--- src/rtl/alu_pkg.sv ---
// Shared types and encodings for the ALU command path.
package alu_pkg;

  localparam int unsigned ALU_DATA_W = 16;
  localparam int unsigned ALU_TAG_W  = 4;

  localparam logic [1:0] SEL_ARITH = 2'd0;
  localparam logic [1:0] SEL_LOGIC = 2'd1;
  localparam logic [1:0] SEL_SHIFT = 2'd2;
  localparam logic [1:0] SEL_PASS  = 2'd3;

  typedef struct packed {
    logic [3:0]            opcode;
    logic [ALU_DATA_W-1:0] op_a;
    logic [ALU_DATA_W-1:0] op_b;
    logic [ALU_TAG_W-1:0]  tag;
  } alu_cmd_t;

  typedef struct packed {
    logic [2:0] arith_ctrl;
    logic [2:0] logic_ctrl;
    logic [2:0] shift_ctrl;
    logic [1:0] result_sel;
    logic       no_wb;
  } alu_ex_ctrl_t;

  function automatic logic is_onehot16(input logic [15:0] v);
    return (v != '0) && ((v & (v - 16'd1)) == '0);
  endfunction

endpackage

--- src/rtl/alu_cmd_fifo.sv ---
// Command FIFO: storage, wrapping pointers and occupancy count.
module alu_cmd_fifo
  import alu_pkg::*;
#(
  parameter int unsigned FIFO_DEPTH = 4
) (
  input  logic                          clk,
  input  logic                          rst_n,
  input  logic                          i_flush,
  input  logic                          i_push,
  input  logic                          i_pop,
  input  alu_cmd_t                      i_wdata,
  output alu_cmd_t                      o_rdata,
  output logic [$clog2(FIFO_DEPTH):0]   o_count,
  output logic                          o_empty,
  output logic                          o_full
);

  localparam int unsigned PTR_W = $clog2(FIFO_DEPTH);
  localparam int unsigned CNT_W = PTR_W + 1;

  alu_cmd_t         r_mem [FIFO_DEPTH];
  logic [PTR_W-1:0] r_wr_ptr;
  logic [PTR_W-1:0] r_rd_ptr;
  logic [CNT_W-1:0] r_count;

  always_ff @(posedge clk) begin
    if (i_push && !i_flush) r_mem[r_wr_ptr] <= i_wdata;
  end

  // Full/empty come from the count so pointers may wrap freely.
  always_ff @(posedge clk or negedge rst_n) begin
    if (!rst_n) begin
      r_wr_ptr <= '0;
      r_rd_ptr <= '0;
      r_count  <= '0;
    end else if (i_flush) begin
      r_wr_ptr <= '0;
      r_rd_ptr <= '0;
      r_count  <= '0;
    end else begin
      if (i_push) r_wr_ptr <= r_wr_ptr + PTR_W'(1);
      if (i_pop)  r_rd_ptr <= r_rd_ptr + PTR_W'(1);
      if (i_push && !i_pop)      r_count <= r_count + CNT_W'(1);
      else if (!i_push && i_pop) r_count <= r_count - CNT_W'(1);
    end
  end

  assign o_rdata = r_mem[r_rd_ptr];
  assign o_count = r_count;
  assign o_empty = (r_count == '0);
  assign o_full  = (r_count == CNT_W'(FIFO_DEPTH));

endmodule

--- src/rtl/alu_cmd_issue.sv ---
// Command buffer and issue stage feeding the execute register from the FIFO head.
module alu_cmd_issue
  import alu_pkg::*;
#(
  parameter int unsigned DATA_WIDTH = 16,
  parameter int unsigned FIFO_DEPTH = 4,
  parameter int unsigned TAG_WIDTH  = 4
) (
  input  logic                        clk,
  input  logic                        rst_n,
  input  logic                        flush,
  input  logic                        cmd_valid,
  output logic                        cmd_ready,
  input  logic [3:0]                  cmd_opcode,
  input  logic [DATA_WIDTH-1:0]       cmd_op_a,
  input  logic [DATA_WIDTH-1:0]       cmd_op_b,
  input  logic [TAG_WIDTH-1:0]        cmd_tag,
  output logic [3:0]                  dec_opcode,
  input  logic [15:0]                 dec_op_sel,
  input  logic [2:0]                  dec_arith_ctrl,
  input  logic [2:0]                  dec_logic_ctrl,
  input  logic [2:0]                  dec_shift_ctrl,
  input  logic [1:0]                  dec_result_sel,
  output logic                        ex_valid,
  input  logic                        ex_ready,
  output logic [DATA_WIDTH-1:0]       ex_op_a,
  output logic [DATA_WIDTH-1:0]       ex_op_b,
  output logic [TAG_WIDTH-1:0]        ex_tag,
  output logic [2:0]                  ex_arith_ctrl,
  output logic [2:0]                  ex_logic_ctrl,
  output logic [2:0]                  ex_shift_ctrl,
  output logic [1:0]                  ex_result_sel,
  output logic                        ex_no_wb,
  output logic [$clog2(FIFO_DEPTH):0] fifo_count,
  output logic                        err_onehot
);

  alu_cmd_t     w_wr_cmd;
  alu_cmd_t     w_head;
  logic         w_empty;
  logic         w_full;
  logic         w_push;
  logic         w_issue;

  logic         r_run;
  logic         r_ex_valid;
  alu_cmd_t     r_ex_cmd;
  alu_ex_ctrl_t r_ex_ctrl;
  logic         r_err;

  assign w_wr_cmd = '{opcode: cmd_opcode, op_a: cmd_op_a, op_b: cmd_op_b, tag: cmd_tag};

  // r_run delays cmd_ready by one edge after reset release.
  assign cmd_ready = ~w_full & ~flush & r_run;
  assign w_push    = cmd_valid & cmd_ready;
  assign w_issue   = ~w_empty & (~r_ex_valid | ex_ready) & ~flush;

  alu_cmd_fifo #(
    .FIFO_DEPTH (FIFO_DEPTH)
  ) u_fifo (
    .clk     (clk),
    .rst_n   (rst_n),
    .i_flush (flush),
    .i_push  (w_push),
    .i_pop   (w_issue),
    .i_wdata (w_wr_cmd),
    .o_rdata (w_head),
    .o_count (fifo_count),
    .o_empty (w_empty),
    .o_full  (w_full)
  );

  assign dec_opcode = w_empty ? 4'h0 : w_head.opcode;

  always_ff @(posedge clk or negedge rst_n) begin
    if (!rst_n) begin
      r_run      <= 1'b0;
      r_ex_valid <= 1'b0;
      r_ex_cmd   <= '0;
      r_ex_ctrl  <= '0;
      r_err      <= 1'b0;
    end else begin
      r_run <= 1'b1;
      if (flush) begin
        r_ex_valid <= 1'b0;
      end else if (w_issue) begin
        r_ex_valid           <= 1'b1;
        r_ex_cmd             <= w_head;
        r_ex_ctrl.arith_ctrl <= dec_arith_ctrl;
        r_ex_ctrl.logic_ctrl <= dec_logic_ctrl;
        r_ex_ctrl.shift_ctrl <= dec_shift_ctrl;
        r_ex_ctrl.result_sel <= dec_result_sel;
        r_ex_ctrl.no_wb      <= dec_op_sel[13] | dec_op_sel[14];
        if (!is_onehot16(dec_op_sel)) r_err <= 1'b1;
      end else if (ex_ready) begin
        r_ex_valid <= 1'b0;
      end
    end
  end

  assign ex_valid      = r_ex_valid;
  assign ex_op_a       = r_ex_cmd.op_a;
  assign ex_op_b       = r_ex_cmd.op_b;
  assign ex_tag        = r_ex_cmd.tag;
  assign ex_arith_ctrl = r_ex_ctrl.arith_ctrl;
  assign ex_logic_ctrl = r_ex_ctrl.logic_ctrl;
  assign ex_shift_ctrl = r_ex_ctrl.shift_ctrl;
  assign ex_result_sel = r_ex_ctrl.result_sel;
  assign ex_no_wb      = r_ex_ctrl.no_wb;
  assign err_onehot    = r_err;

endmodule
--- config.mk ---
export PLATFORM = ihp-sg13g2
export DESIGN_NAME = alu_cmd_issue
export DESIGN_NICKNAME = d
export VERILOG_FILES = /design/src/rtl/alu_pkg.sv /design/src/rtl/alu_cmd_fifo.sv /design/src/rtl/alu_cmd_issue.sv
export SDC_FILE = /design/constraint.sdc
export NUM_CORES = 1
export LEC_CHECK = 0
export BUFFER_PORTS_ARGS = -buffer_cell sg13g2_buf_2
export CAP_MARGIN = 10
export CORE_ASPECT_RATIO = 2
export CORE_MARGIN = 20
export CORE_UTILIZATION = 50
export CTS_BUF_LIST = sg13g2_buf_16
export CTS_CLUSTER_SIZE = 8
export DETAILED_ROUTE_END_ITERATION = 12
export HOLD_SLACK_MARGIN = 0.08
export PLACE_DENSITY = 0.81
export SYNTH_ARGS = -nofsm -noshare
export SYNTH_HDL_FRONTEND = slang
export SYNTH_HIERARCHICAL = 1
export SYNTH_SLANG_ARGS = --single-unit
--- constraint.sdc ---
create_clock -name clk -period 4.6 [get_ports clk]
set_clock_uncertainty 0.2 [all_clocks]
set_input_delay 0.92 -clock clk [delete_from_list [all_inputs] [get_ports clk]]
set_output_delay 0.92 -clock clk [all_outputs]
set_load 0.01 [all_outputs]
# Word-level counts from Yosys, hierarchy flattened
# Memory sizes are Yosys's and may differ from the RTL's.
# Cells that the tools add are included.
# W data, S select, Z words.
dict set report totals {
  ff_bits 58
  ram_bits 160
  inputBits 72
  out_inout_bits 58
  wordCells 63
  mem_count 1
}
dict set report op_classes {
  addsub 5
  n_eq_ne 1
  mux 13
  bitwise_logic 13
  reduce_logical 16
}
# name words word_bits rd rd_clocked_by_memory_dff write_ports line
set memory_table {}
lappend memory_table {u_fifo.r_mem 4 40 1 0 1 alu_cmd_fifo.sv:22} ;# alu_cmd_t r_mem [FIFO_DEPTH];
# operator n
set ops {}
lappend ops {{$and A16 B16 Y16} 1}
lappend ops {{$logic_not A16 Y1} 1}
lappend ops {{$reduce_bool A16 Y1} 1}
lappend ops {{$sub A16 B1 Y16 const B} 1}
lappend ops {{$mux W3} 3}
lappend ops {{$mux W2} 4}
lappend ops {{$reduce_bool A3 Y1} 2}
lappend ops {{$and A1 B1 Y1} 5}
lappend ops {{$mux W1} 5}
lappend ops {{$not A1 Y1} 5}
lappend ops {{$add A2 B1 Y2 const B} 2}
lappend ops {{$logic_and A1 B1 Y1} 4}
lappend ops {{$mux W4} 1}
lappend ops {{$reduce_bool A2 Y1} 2}
lappend ops {{$add A3 B1 Y3 const B} 1}
lappend ops {{$eq A3 B3 Y1 const B} 1}
lappend ops {{$logic_not A1 Y1} 3}
lappend ops {{$logic_not A3 Y1} 1}
lappend ops {{$reduce_and A3 Y1} 1}
lappend ops {{$sub A3 B1 Y3 const B} 1}
lappend ops {{$or A1 B1 Y1} 2}
lappend ops {{$reduce_and A2 Y1} 1}

# Longest topological paths before layout
# Gate-level depths: netlist (run 1).
dict set report depth {
  ltp_word 10
  mapped_depth 9
  depth_no_buf 7
}

# Cells and area by module
# The synthesis (run 1) kept the hierarchy.
# module instances cells_per_inst area_each_um2 seq_area_each_um2
set by_module_without_submodules {}
lappend by_module_without_submodules {alu_cmd_fifo 1 433 13566.2 8181.1}
lappend by_module_without_submodules {alu_cmd_issue 1 151 3870.0 2498.4}

# Least setup slack after synthesis (run 1)
# Ideal clock, no wire load.
dict set report synth_timing {
  path_kind {input-to-reg}
  from {input port flush}
  to {memory u_fifo/r_mem[0][0] in the netlist's numbering}
  setup_ns 0.122
  t_arrival_ns 1.970
  t_required_ns 4.278
  path_slack_ns 2.308
  path_stages 7
  path_buffers 2
  path_cell_list {nor3_1 > and2_1 > buf_16 > nand2b_2 > nor3_2 > buf_8 > mux2_1}
}
dict set report synth_between {
  elab_chain_cells 7
  elab_cells_between_ends 8
  classes_between {2 x mux; 4 x bitwise; 2 x reduce/logical}
}
# element line
set synth_lines {}
lappend synth_lines {{from (decl)} alu_cmd_issue.sv:11} ;# input logic flush,
lappend synth_lines {{$not A1 Y1 (no source line)} --}
lappend synth_lines {{$and A1 B1 Y1 (2 in a row)} alu_cmd_issue.sv:54} ;# assign cmd_ready = ~w_full & ~flush & r_run;
lappend synth_lines {{$and A1 B1 Y1} alu_cmd_issue.sv:55} ;# assign w_push = cmd_valid & cmd_ready;
lappend synth_lines {{net w_push} alu_cmd_issue.sv:42} ;# logic w_push;
lappend synth_lines {{$logic_and A1 B1 Y1} alu_cmd_fifo.sv:28} ;# if (i_push && !i_flush) r_mem[r_wr_ptr] <= i_wdata;
lappend synth_lines {{$mux W1} alu_cmd_fifo.sv:28}
lappend synth_lines {{$mux W1 (implied by the code)} alu_cmd_fifo.sv:28}
lappend synth_lines {{to (decl)} alu_cmd_fifo.sv:22}
# The timed path passes the listed nets, and every way through them passes these cells.

# Worst setup path after layout (run 1)
dict set report layout_timing {
  from {input port flush}
  to {memory u_fifo/r_mem[2][24] in the netlist's numbering}
}
# Same word-level chain as after synthesis.

==> results.sh, run 1 <==
export IMPL_outcome="completed"
export IMPL_clk_latency_ns=0.24
export IMPL_grt_pass1_vias=5882
export IMPL_cp_cell_sequence="buf_2 -> nor3_1 -> and2_1 -> nand2b_2 -> nor3_2 -> buf_1 -> buf_1 -> mux2_1"
export IMPL_globalRoute_totalOverflow=0
export IMPL_fin_crit_ns=2.730
export IMPL_crit_path_max_fanout=8
export IMPL_cts_hold_buf=0
export IMPL_drv_slew=0
export IMPL_peakVddDrop_mv=3.480
export IMPL_dpl_cell_area_um2=19520
export IMPL_place_congestion=0.4963
export IMPL_antenna_found_initial=0
export IMPL_ys_types=32
export IMPL_synth_comb_area_leader="multiplexers"
export IMPL_cts_resized_gates=0
export IMPL_drt_pass1_iter_count=4
export IMPL_seq_power_share_pct=54.3
export IMPL_post_route_cell_area_um2=21060
export IMPL_clock_path_buffers=3
export IMPL_drc=0
export IMPL_port_buffers=129
export IMPL_fin_nets=994
export IMPL_worstMarginPinSlew_ns=0.4429
export IMPL_cp_arrival_ns=2.65
export IMPL_drtAntennaViolNets=0
export IMPL_hold_viol_final=0
export IMPL_finalSetupViolCount=0
export IMPL_start_util_pct=50.83
export IMPL_vias_per_cell=5.780
export IMPL_synth_mux_area_share_pct=30.59
export IMPL_r2r_end="u_fifo/r_mem[2][24]$_DFFE_PP_"
export IMPL_syn_inst=584
export IMPL_yosysSeqAreaShare_pct=61.25
export IMPL_max_stage_delay_ns=0.36
export IMPL_path_depth=8
export IMPL_fin_tns_setup_ns=0
export IMPL_slew_headroom_pct=82.34
export IMPL_final_common_cell="dfrbpq_1"
export IMPL_start_kind="input pin"
export IMPL_row_count=69
export IMPL_path_common_cell="buf_1"
export IMPL_synthXorXnorAreaFrac_pct=0.4995
export IMPL_die_x_um=172.0
export IMPL_whs_endpoint="ex_no_wb$_DFFE_PN0P_"
export IMPL_syn_to_final_growth_pct=20.77
export IMPL_cts_tree="done"
export IMPL_sw_frac_of_total_pct=18.49
export IMPL_metal3WireLength_um=11910
export IMPL_grt_max_degree=9
export IMPL_layoutNonFillerInstCount=921
export IMPL_switchingPower_uw=1169
export IMPL_grt_pass1_wl_um=42960
export IMPL_wire_per_inst_um=31.02
export IMPL_yosys_area_share_simple_pct=2.914
export IMPL_syn_area_um2=17440
export IMPL_postCtsSetupBuffers=0
export IMPL_die_h_um=304.1
export IMPL_fin_util_pct=61.39
export IMPL_syn_avg_cell_area_um2=29.86
export IMPL_num_vias=5323
export IMPL_drv_fanout=0
export IMPL_wl_metal2_um=16200
export IMPL_path_delay_family="simple AND/OR/NAND/NOR gates"
export IMPL_dp_hpwl_um=22400
export IMPL_io_pins=130
export IMPL_internal_power_uw=5153
export IMPL_cp_num_buf_inv=3
export IMPL_synth_compound_gate_area_share_pct=0.9146
export IMPL_core_area_um2=34300
export IMPL_rsz0062_at_grt="false"
export IMPL_ff2ff_path_depth=9
export IMPL_pwr_share_clk_pct=25.4
export IMPL_maxCapViolations=0
export IMPL_max_freq_mhz=366.3
export IMPL_ys_seq_elements=218
export IMPL_layout_common_cells="dfrbpq_1 (218), mux2_1 (210), tiehi (161)"
export IMPL_metal4_length_um=465
export IMPL_fin_crit_sh_pct=59.35
export IMPL_cts_buffers=33
export IMPL_antenna_cells=0
export IMPL_synth_warnings=4
export IMPL_dpl_cell_count=887
export IMPL_worstPathRequired_ns=4.52
export IMPL_cp_end_kind="flop"
export IMPL_cts_max_level=2
export IMPL_wl_um=28570
export IMPL_p_leak_uw=0.9796
export IMPL_min_path_type="flop to flop"
export IMPL_power_frac_comb_pct=20.3
export IMPL_r2r_start="u_fifo/o_count[0]$_DFFE_PN0P_"
export IMPL_worstHoldStart="ex_no_wb$_DFFE_PN0P_"
export IMPL_crit_slowest_cell="nor3_2"
export IMPL_tap_cells=0
export IMPL_hold_path_depth=2
export IMPL_cts_root_buf="buf_16"
export IMPL_path_class="input pin to flop"
export IMPL_rrSetupSlack_ns=2.22
export IMPL_dieArea_um2=52320
export IMPL_fin_total_pwr_uw=6323
export IMPL_cts_clk_slew_worst_paths_ns=0.03
export IMPL_cts_sinks=218
export IMPL_gr_usage_all_layers_pct=7.215
export IMPL_drive_gt1_share_pct=18.89
export IMPL_power_density_nw_per_um2=300.3
export IMPL_first_iter_violations=230
[worst max path at each step]
stage          startpoint                            end
2_1_floorplan       flush   u_fifo/r_mem[0][0]$_DFFE_PP_
3_3_place_gp        flush  u_fifo/r_mem[2][28]$_DFFE_PP_
3_5_place_dp        flush  u_fifo/r_mem[2][22]$_DFFE_PP_
4_1_cts             flush  u_fifo/r_mem[2][24]$_DFFE_PP_
5_1_grt             flush  u_fifo/r_mem[2][24]$_DFFE_PP_
6_report            flush  u_fifo/r_mem[2][24]$_DFFE_PP_
[Yosys cell counts]
| cell type | n | area (um2) |
|---|---|---|
| buf_2 | 10 | 90.72 |
| and4_1 | 1 | 14.52 |
| nand2b_1 | 1 | 9.072 |
| and2_1 | 4 | 36.29 |
| xor2_1 | 2 | 29.03 |
| nand2_1 | 4 | 29.03 |
| a22oi_1 | 5 | 54.24 |
| nor2_2 | 1 | 10.89 |
| buf_1 | 7 | 50.80 |
| xnor2_1 | 4 | 58.06 |
| nor3_2 | 4 | 65.32 |
| mux2_1 | 210 | 3810 |
| inv_1 | 8 | 43.55 |
| a221oi_1 | 1 | 14.52 |
| nand2b_2 | 1 | 14.52 |
| a21o_1 | 1 | 12.70 |
| or3_1 | 1 | 12.70 |
| buf_16 | 2 | 90.72 |
| o21ai_1 | 5 | 45.36 |
| nor2_1 | 13 | 94.35 |
| nand3_1 | 1 | 9.072 |
| dfrbpq_1 | 218 | 10680 |
| nand4_1 | 1 | 10.89 |
| tiehi | 2 | 14.52 |
| buf_8 | 16 | 377.4 |
| or2_1 | 1 | 9.072 |
| a21oi_2 | 1 | 14.52 |
| nor4_2 | 3 | 65.32 |
| a21oi_1 | 2 | 18.14 |
| mux4_1 | 40 | 1524 |
| nor2b_1 | 10 | 90.72 |
| nor3_1 | 4 | 36.29 |
[registers in the layout, indices dropped and copies added (netlist names)]
register,flops
ex_no_wb,1
ex_op_a,16
u_fifo/r_wr_ptr,2
ex_shift_ctrl,3
r_run,1
ex_tag,4
err_onehot,1
u_fifo/r_rd_ptr,2
ex_arith_ctrl,3
u_fifo/r_mem,160
ex_op_b,16
u_fifo/o_count,3
ex_result_sel,2
ex_valid,1
ex_logic_ctrl,3
[per-stage QoR]
step	setup slack, ns	hold slack, ns
floorplan	2.308	0.09850
global placement	1.664	0.09105
detailed placement	1.638	0.09263
CTS	1.889	0.1027
global route	1.774	0.1201
finish	1.870	0.1012
[logic make-up (layout without fill, tap and decap cells)]
logic type,after synthesis,count (layout)
mux,250,250
xor+xnor,6,6
buf+inv,43,221
flops,218,218
simple gates,50,50
other cells,2,161
compound gates,15,15
[worst register-to-register path, stage delays in order, from the launching register on]
cell	delay, ns
dfrbpq_1	0.24
nor2_1	0.09
and2_1	0.09
nor3_1	0.10
and2_1	0.23
nand2b_2	0.15
nor3_2	0.36
buf_1	0.29
buf_1	0.28
mux2_1	0.22
[layout make-up]
| type | count | area [um2] |
|---|---|---|
| clock buffers | 34 | 1542 |
| fillers | 1599 | 13250 |
| inverters | 8 | 43.55 |
| multi-input cells | 321 | 6089 |
| flip-flops and latches | 218 | 10680 |
| tie cells | 161 | 1168 |
| repair buffers | 179 | 1535 |
[power by group through the flow]
stage | clock [uW] | combinational, uW | sequential, uW
floorplan | 0 | 902 | 3440
global placement | 0 | 1290 | 3440
detailed placement | 0 | 1300 | 3460
CTS | 1620 | 1310 | 3440
global route | 1680 | 1380 | 3480
finish | 1610 | 1280 | 3430
[per-layer routing]
metal	vias up	track usage, %	share of wire, %
Metal5	-	0	0
Metal1	2877	-	-
Metal4	0	0	1.6
Metal2	2397	18.97	57
Metal3	49	10.66	42
Power figures use the tool's default switching activity.
==> run 2, diff against run 1 <==
Settings changed: ABC_AREA from default to 1, PLACE_DENSITY 0.81 to 0.8.
Clock period 4.6 ns to 2.75 ns, I/O delays scaled along.
==> run 2 against run 1 <==
Setup slack worse by 1.2 ns. Combinational power is 46% higher. Synthesized cell count is 73% higher. Utilization is 2.0 points lower. Via count is 49% higher. Flip-flop and latch count stayed put. Clock power is 68% higher. Critical path depth is 2 lower.
==> results.sh, run 2 <==
export IMPL_outcome="completed"
export IMPL_regMostFlops="u_fifo/r_mem"
export IMPL_num_vias=7918
export IMPL_ys_types=26
export IMPL_first_iter_violations=381
export IMPL_syn_area_um2=18800
export IMPL_cts_buffers=33
export IMPL_place_congestion=0.4961
export IMPL_layoutNonFillerInstCount=1375
export IMPL_tap_cells=0
export IMPL_synth_warnings=4
export IMPL_start_util_pct=51.20
export IMPL_drv_slew=0
export IMPL_die_h_um=314.2
export IMPL_fin_total_pwr_uw=10200
export IMPL_fin_nets=1448
export IMPL_cts_max_level=2
export IMPL_peakVddDrop_mv=8.081
export IMPL_antenna_cells=0
export IMPL_grt_pass1_wl_um=53880
export IMPL_p_leak_uw=1.059
export IMPL_dieArea_um2=55650
export IMPL_cts_resized_gates=0
export IMPL_syn_inst=1010
export IMPL_cp_end_kind="output pin"
export IMPL_pwr_share_clk_pct=26.5
export IMPL_path_class="flop to output pin"
export IMPL_layout_common_cells="nand2_1 (271), dfrbpq_1 (218), o21ai_1 (168)"
export IMPL_slew_headroom_pct=88.80
export IMPL_synth_most_common_cell="nand2_1"
export IMPL_cts_clk_slew_worst_paths_ns=0.03
export IMPL_sw_frac_of_total_pct=21.48
export IMPL_io_pins=130
export IMPL_yosysSeqAreaShare_pct=56.81
export IMPL_worstMarginPinSlew_ns=0.2808
export IMPL_fin_crit_ns=2.062
export IMPL_core_area_um2=36710
export IMPL_grt_max_degree=9
export IMPL_max_freq_mhz=484.9
export IMPL_syn_avg_cell_area_um2=18.61
export IMPL_crit_path_max_fanout=8
export IMPL_wl_um=34620
export IMPL_wire_per_inst_um=25.18
export IMPL_drv_fanout=0
export IMPL_postCtsSetupBuffers=0
export IMPL_drc=0
export IMPL_antenna_found_initial=0
export IMPL_hold_viol_final=0
export IMPL_drive_gt1_share_pct=13.53
export IMPL_fin_crit_sh_pct=74.99
export IMPL_worstPathRequired_ns=2.00
export IMPL_cts_sinks=218
export IMPL_whs_ns=0.08743
export IMPL_synth_area_top_cells="dfrbpq_1 (57%), nand2_1 (10%), o21ai_1 (8.1%)"
export IMPL_drt_pass1_iter_count=4
export IMPL_gr_usage_all_layers_pct=8.292
export IMPL_dpl_cell_count=1341
export IMPL_synth_commonest_cells="nand2_1 (271), dfrbpq_1 (218), o21ai_1 (168), a21oi_1 (88), inv_1 (54)"
export IMPL_grt_pass1_vias=7910
export IMPL_seq_power_share_pct=55.1
export IMPL_cts_tree="done"
export IMPL_row_count=71
export IMPL_min_path_type="flop to flop"
export IMPL_maxCapViolations=0
export IMPL_internal_power_uw=8008
export IMPL_cts_hold_buf=0
export IMPL_cp_arrival_ns=1.31
export IMPL_syn_to_final_growth_pct=15.92
export IMPL_finalSetupViolCount=0
export IMPL_dominantRegCellSynth="dfrbpq_1"
export IMPL_power_density_nw_per_um2=468.0
export IMPL_dp_hpwl_um=27420
export IMPL_start_kind="flop"
export IMPL_fin_tns_setup_ns=0
export IMPL_drtAntennaViolNets=0
export IMPL_clk_latency_ns=0.25
export IMPL_synth_top_area_share_pct=56.81
export IMPL_largest_reg_flops=160
export IMPL_ys_seq_elements=218
export IMPL_yosysTopAreaCell="dfrbpq_1"
export IMPL_die_x_um=177.1
export IMPL_cts_root_buf="buf_16"
export IMPL_globalRoute_totalOverflow=0
export IMPL_clock_path_buffers=3
export IMPL_vias_per_cell=5.759
export IMPL_switchingPower_uw=2190
export IMPL_final_common_cell="nand2_1"
export IMPL_power_frac_comb_pct=18.4
export IMPL_port_buffers=129
export IMPL_rsz0062_at_grt="false"
-- run 2: cell types whose count changed after synthesis, sizes merged, moves of 35 or more --
cell	before	now
inv	8	59
o21ai	5	168
a21oi	3	88
nand2	4	276
mux2	210	48
mux4	40	0
a22oi	5	40
-- run 2: area by class of cell --
| type | count | area, um2 |
|---|---|---|
| clock buffers | 34 | 1542 |
| fillers | 1932 | 14920 |
| inverters | 59 | 341.1 |
| multi-input cells | 664 | 6064 |
| flip-flops and latches | 218 | 10680 |
| tie cells | 161 | 1168 |
| repair buffers | 239 | 1996 |
-- run 2: logic make-up after synthesis --
family / after synthesis / share of synthesized area [%]
flops: 218 / 56.81
buf+inv: 126 / 10.86
other cells: 2 / 0.07722
simple gates: 320 / 12.95
mux: 48 / 4.633
compound gates: 296 / 14.66
-- run 2: worst max-delay path, stage by stage, from the launching register on --
cell	delay, ns
dfrbpq_1	0.19
buf_1	0.18
buf_1	0.24
a21oi_1	0.07
a22oi_1	0.12
nor2b_1	0.15
buf_2	0.11
-- run 2: path summary, 6_finish.rpt --
check	from	endpoint	slack (ns)	cells past startpoint
setup / recovery	u_fifo/r_rd_ptr[1]$_DFFE_PN0P_	dec_opcode[3]	0.69	6
hold / removal	u_fifo/r_mem[3][20]$_DFFE_PP_	u_fifo/r_mem[3][20]$_DFFE_PP_	0.09	2
setup reg to reg	u_fifo/o_count[0]$_DFFE_PN0P_	ex_op_a[9]$_DFFE_PN0P_	0.79	7
hold reg to reg	u_fifo/r_mem[3][20]$_DFFE_PP_	u_fifo/r_mem[3][20]$_DFFE_PP_	0.09	2
max in group asynchronous	rst_n	ex_op_b[9]$_DFFE_PN0P_	1.43	3
min in group asynchronous	rst_n	u_fifo/o_count[1]$_DFFE_PN0P_	0.35	1
-- run 2: metal layers --
| layer | vias to the layer above | routed length (um) | global-route usage, % |
|---|---|---|---|
| Metal1 | 4137 | - | - |
| Metal2 | 3613 | 21100 | 24.29 |
| Metal3 | 168 | 12690 | 10.47 |
| Metal4 | 0 | 819 | 0 |
| Metal5 | - | 0 | 0 |
-- run 2: per-stage QoR --
stage / setup WS [ns] / util, % / instance area [um2]
floorplan: 1.011 / - / 19950
detailed placement: 0.6184 / 55.15 / 20250
CTS: 0.6157 / 59.35 / 21790
global route: 0.5067 / 59.35 / 21790
finish: 0.6877 / 59.35 / 21790
global placement: 0.6473 / 55.15 / 20250
-- run 2: power groups by stage --
stage	registers (uW)	logic, uW	clock network, uW
5_1_grt	5680	2100	2840
6_report	5620	1870	2700
2_1_floorplan	5640	1170	0
4_1_cts	5630	1890	2730
3_3_place_gp	5640	1820	0
3_5_place_dp	5660	1890	0
==> run 3, diff against run 2 <==
Settings changed: ABC_AREA 1 to 0, PLACE_DENSITY 0.8 to 0.84.
Clock period 2.75 ns to 1.8 ns, I/O delays scaled along.
==> run 3 against run 2 <==
Non-clock buffer count shrank 34. Hold slack gained 0.015 ns. Utilization grew 4.1 points. Largest cell class unchanged.
==> results.sh, run 3 (synthesized netlist as in run 1, its figures left out) <==
export IMPL_outcome="completed"
export IMPL_grt_pass1_vias=6006
export IMPL_slew_headroom_pct=88.69
export IMPL_path_class="flop to flop"
export IMPL_antenna_found_initial=0
export IMPL_internal_power_uw=13290
export IMPL_drtAntennaViolNets=0
export IMPL_cp_arrival_ns=1.59
export IMPL_wl_um=29470
export IMPL_io_pins=130
export IMPL_fin_nets=1020
export IMPL_syn_to_final_growth_pct=24.84
export IMPL_wire_per_inst_um=31.12
export IMPL_min_path_type="flop to flop"
export IMPL_seq_power_share_pct=53.7
export IMPL_start_util_pct=50.83
export IMPL_vias_per_cell=5.791
export IMPL_drt_pass1_iter_count=4
export IMPL_row_count=69
export IMPL_fin_crit_ns=1.666
export IMPL_power_density_nw_per_um2=751.4
export IMPL_cts_clk_slew_worst_paths_ns=0.03
export IMPL_max_freq_mhz=600.4
export IMPL_port_buffers=129
export IMPL_regMostFlops="u_fifo/r_mem"
export IMPL_clk_latency_ns=0.25
export IMPL_crit_path_max_fanout=6
export IMPL_cts_root_buf="buf_16"
export IMPL_rrSetupSlack_ns=0.13
export IMPL_fin_total_pwr_uw=16360
export IMPL_gr_usage_all_layers_pct=7.423
export IMPL_antenna_cells=0
export IMPL_die_x_um=172.0
export IMPL_largest_reg_flops=160
export IMPL_tap_cells=0
export IMPL_cts_max_level=2
export IMPL_drc=0
export IMPL_dieArea_um2=52320
export IMPL_maxCapViolations=0
export IMPL_worstMarginPinSlew_ns=0.2836
export IMPL_drv_slew=0
export IMPL_cts_tree="done"
export IMPL_fin_tns_setup_ns=0
export IMPL_pwr_share_clk_pct=25.3
export IMPL_die_h_um=304.1
export IMPL_grt_max_degree=9
export IMPL_power_frac_comb_pct=21.1
export IMPL_dp_hpwl_um=22590
export IMPL_cp_end_kind="flop"
export IMPL_grt_pass1_wl_um=43970
export IMPL_sw_frac_of_total_pct=18.72
export IMPL_whs_ns=0.1027
export IMPL_switchingPower_uw=3063
export IMPL_cts_sinks=218
export IMPL_cts_buffers=33
export IMPL_layout_common_cells="dfrbpq_1 (216), mux2_1 (210), tiehi (161)"
export IMPL_p_leak_uw=0.9629
export IMPL_fin_crit_sh_pct=92.53
export IMPL_finalSetupViolCount=0
export IMPL_clock_path_buffers=3
export IMPL_first_iter_violations=224
export IMPL_worstPathRequired_ns=1.72
export IMPL_peakVddDrop_mv=17.67
export IMPL_hold_viol_final=0
export IMPL_globalRoute_totalOverflow=0
export IMPL_core_area_um2=34300
export IMPL_num_vias=5484
export IMPL_start_kind="flop"
export IMPL_final_common_cell="dfrbpq_1"
export IMPL_drv_fanout=0
export IMPL_drive_gt1_share_pct=23.86
export IMPL_place_congestion=0.5013
==> run 3: cell types whose count changed in the layout (fill, tap and decap cells not counted), moves of 16 or more <==
cell     delta
mux4_1     +40
a21oi_1    -86
inv_1      -46
o21ai_1   -163
a22oi_1    -35
buf_8      +17
nand2_1   -267
buf_1      -82
mux2_1    +162
buf_2      +16
==> run 3: worst max-delay path, cell delays in order, from the launching register on <==
cell and delay, ns:
dfrbpq_2 0.22, nor2_1 0.07, and2_1 0.10, nor3_2 0.08, and2_1 0.12, nand2b_2 0.11, nor3_2 0.14, buf_2 0.12
buf_8 0.08, buf_4 0.11, mux2_1 0.18
==> run 3: through the flow <==
step | cells | instance area [um2] | setup slack [ns] | utilization (%)
after floorplan | 743 | 18590 | 0.06731 | -
after CTS | 942 | 21650 | 0.04889 | 63.11
after global routing | 947 | 21770 | -0.004622 | 63.46
final | 947 | 21770 | 0.1344 | 63.46
after detailed placement | 906 | 20070 | 0.05006 | 58.52
after global placement | 906 | 20070 | 0.04085 | 58.52
==> run 3: routing by layer <==
layer   vias to the layer above  GRT usage (%)  wire [um]
Metal1                     2935              -          -
Metal5                        -              0          0
Metal4                        0              0        523
Metal3                       73          10.75      12140
Metal2                     2476          19.78      16810
==> run 3: repair_timing <==
action	4_1_cts	5_1_grt
hold buffers	2	2
hold endpoints to repair	2	2
setup endpoints to repair	0	95
setup buffers	0	3
gates resized for setup	0	9
==> run 3: power by group through the flow <==
stage                     sequential [uW]  clock [uW]  combinational [uW]
final                                8780        4130                3440
after global routing                 8890        4310                3690
after CTS                            8790        4170                3490
after detailed placement             8830           0                3460
after global placement               8800           0                3410
after floorplan                      8790           0                2310
==> run 3: final cells by class <==
| type | count | area, um2 |
|---|---|---|
| Clock buffer | 34 | 1542 |
| Fill cell | 1518 | 12540 |
| Inverter | 8 | 43.55 |
| Multi-Input combinational cell | 321 | 6096 |
| Sequential cell | 218 | 10680 |
| Tie cell | 161 | 1168 |
| Timing Repair Buffer | 205 | 2234 |
==> run 3: worst paths after layout <==
path                                                from                      endpoint  cells after the start
max                        u_fifo/o_count[0]$_DFFE_PN0P_  u_fifo/r_mem[2][4]$_DFFE_PP_                     10
min                                 ex_no_wb$_DFFE_PN0P_          ex_no_wb$_DFFE_PN0P_                      2
max reg2reg                u_fifo/o_count[0]$_DFFE_PN0P_  u_fifo/r_mem[2][4]$_DFFE_PP_                     10
min reg2reg                         ex_no_wb$_DFFE_PN0P_          ex_no_wb$_DFFE_PN0P_                      2
max in group asynchronous                          rst_n        ex_op_a[0]$_DFFE_PN0P_                      3
min in group asynchronous                          rst_n       ex_op_a[10]$_DFFE_PN0P_                      1
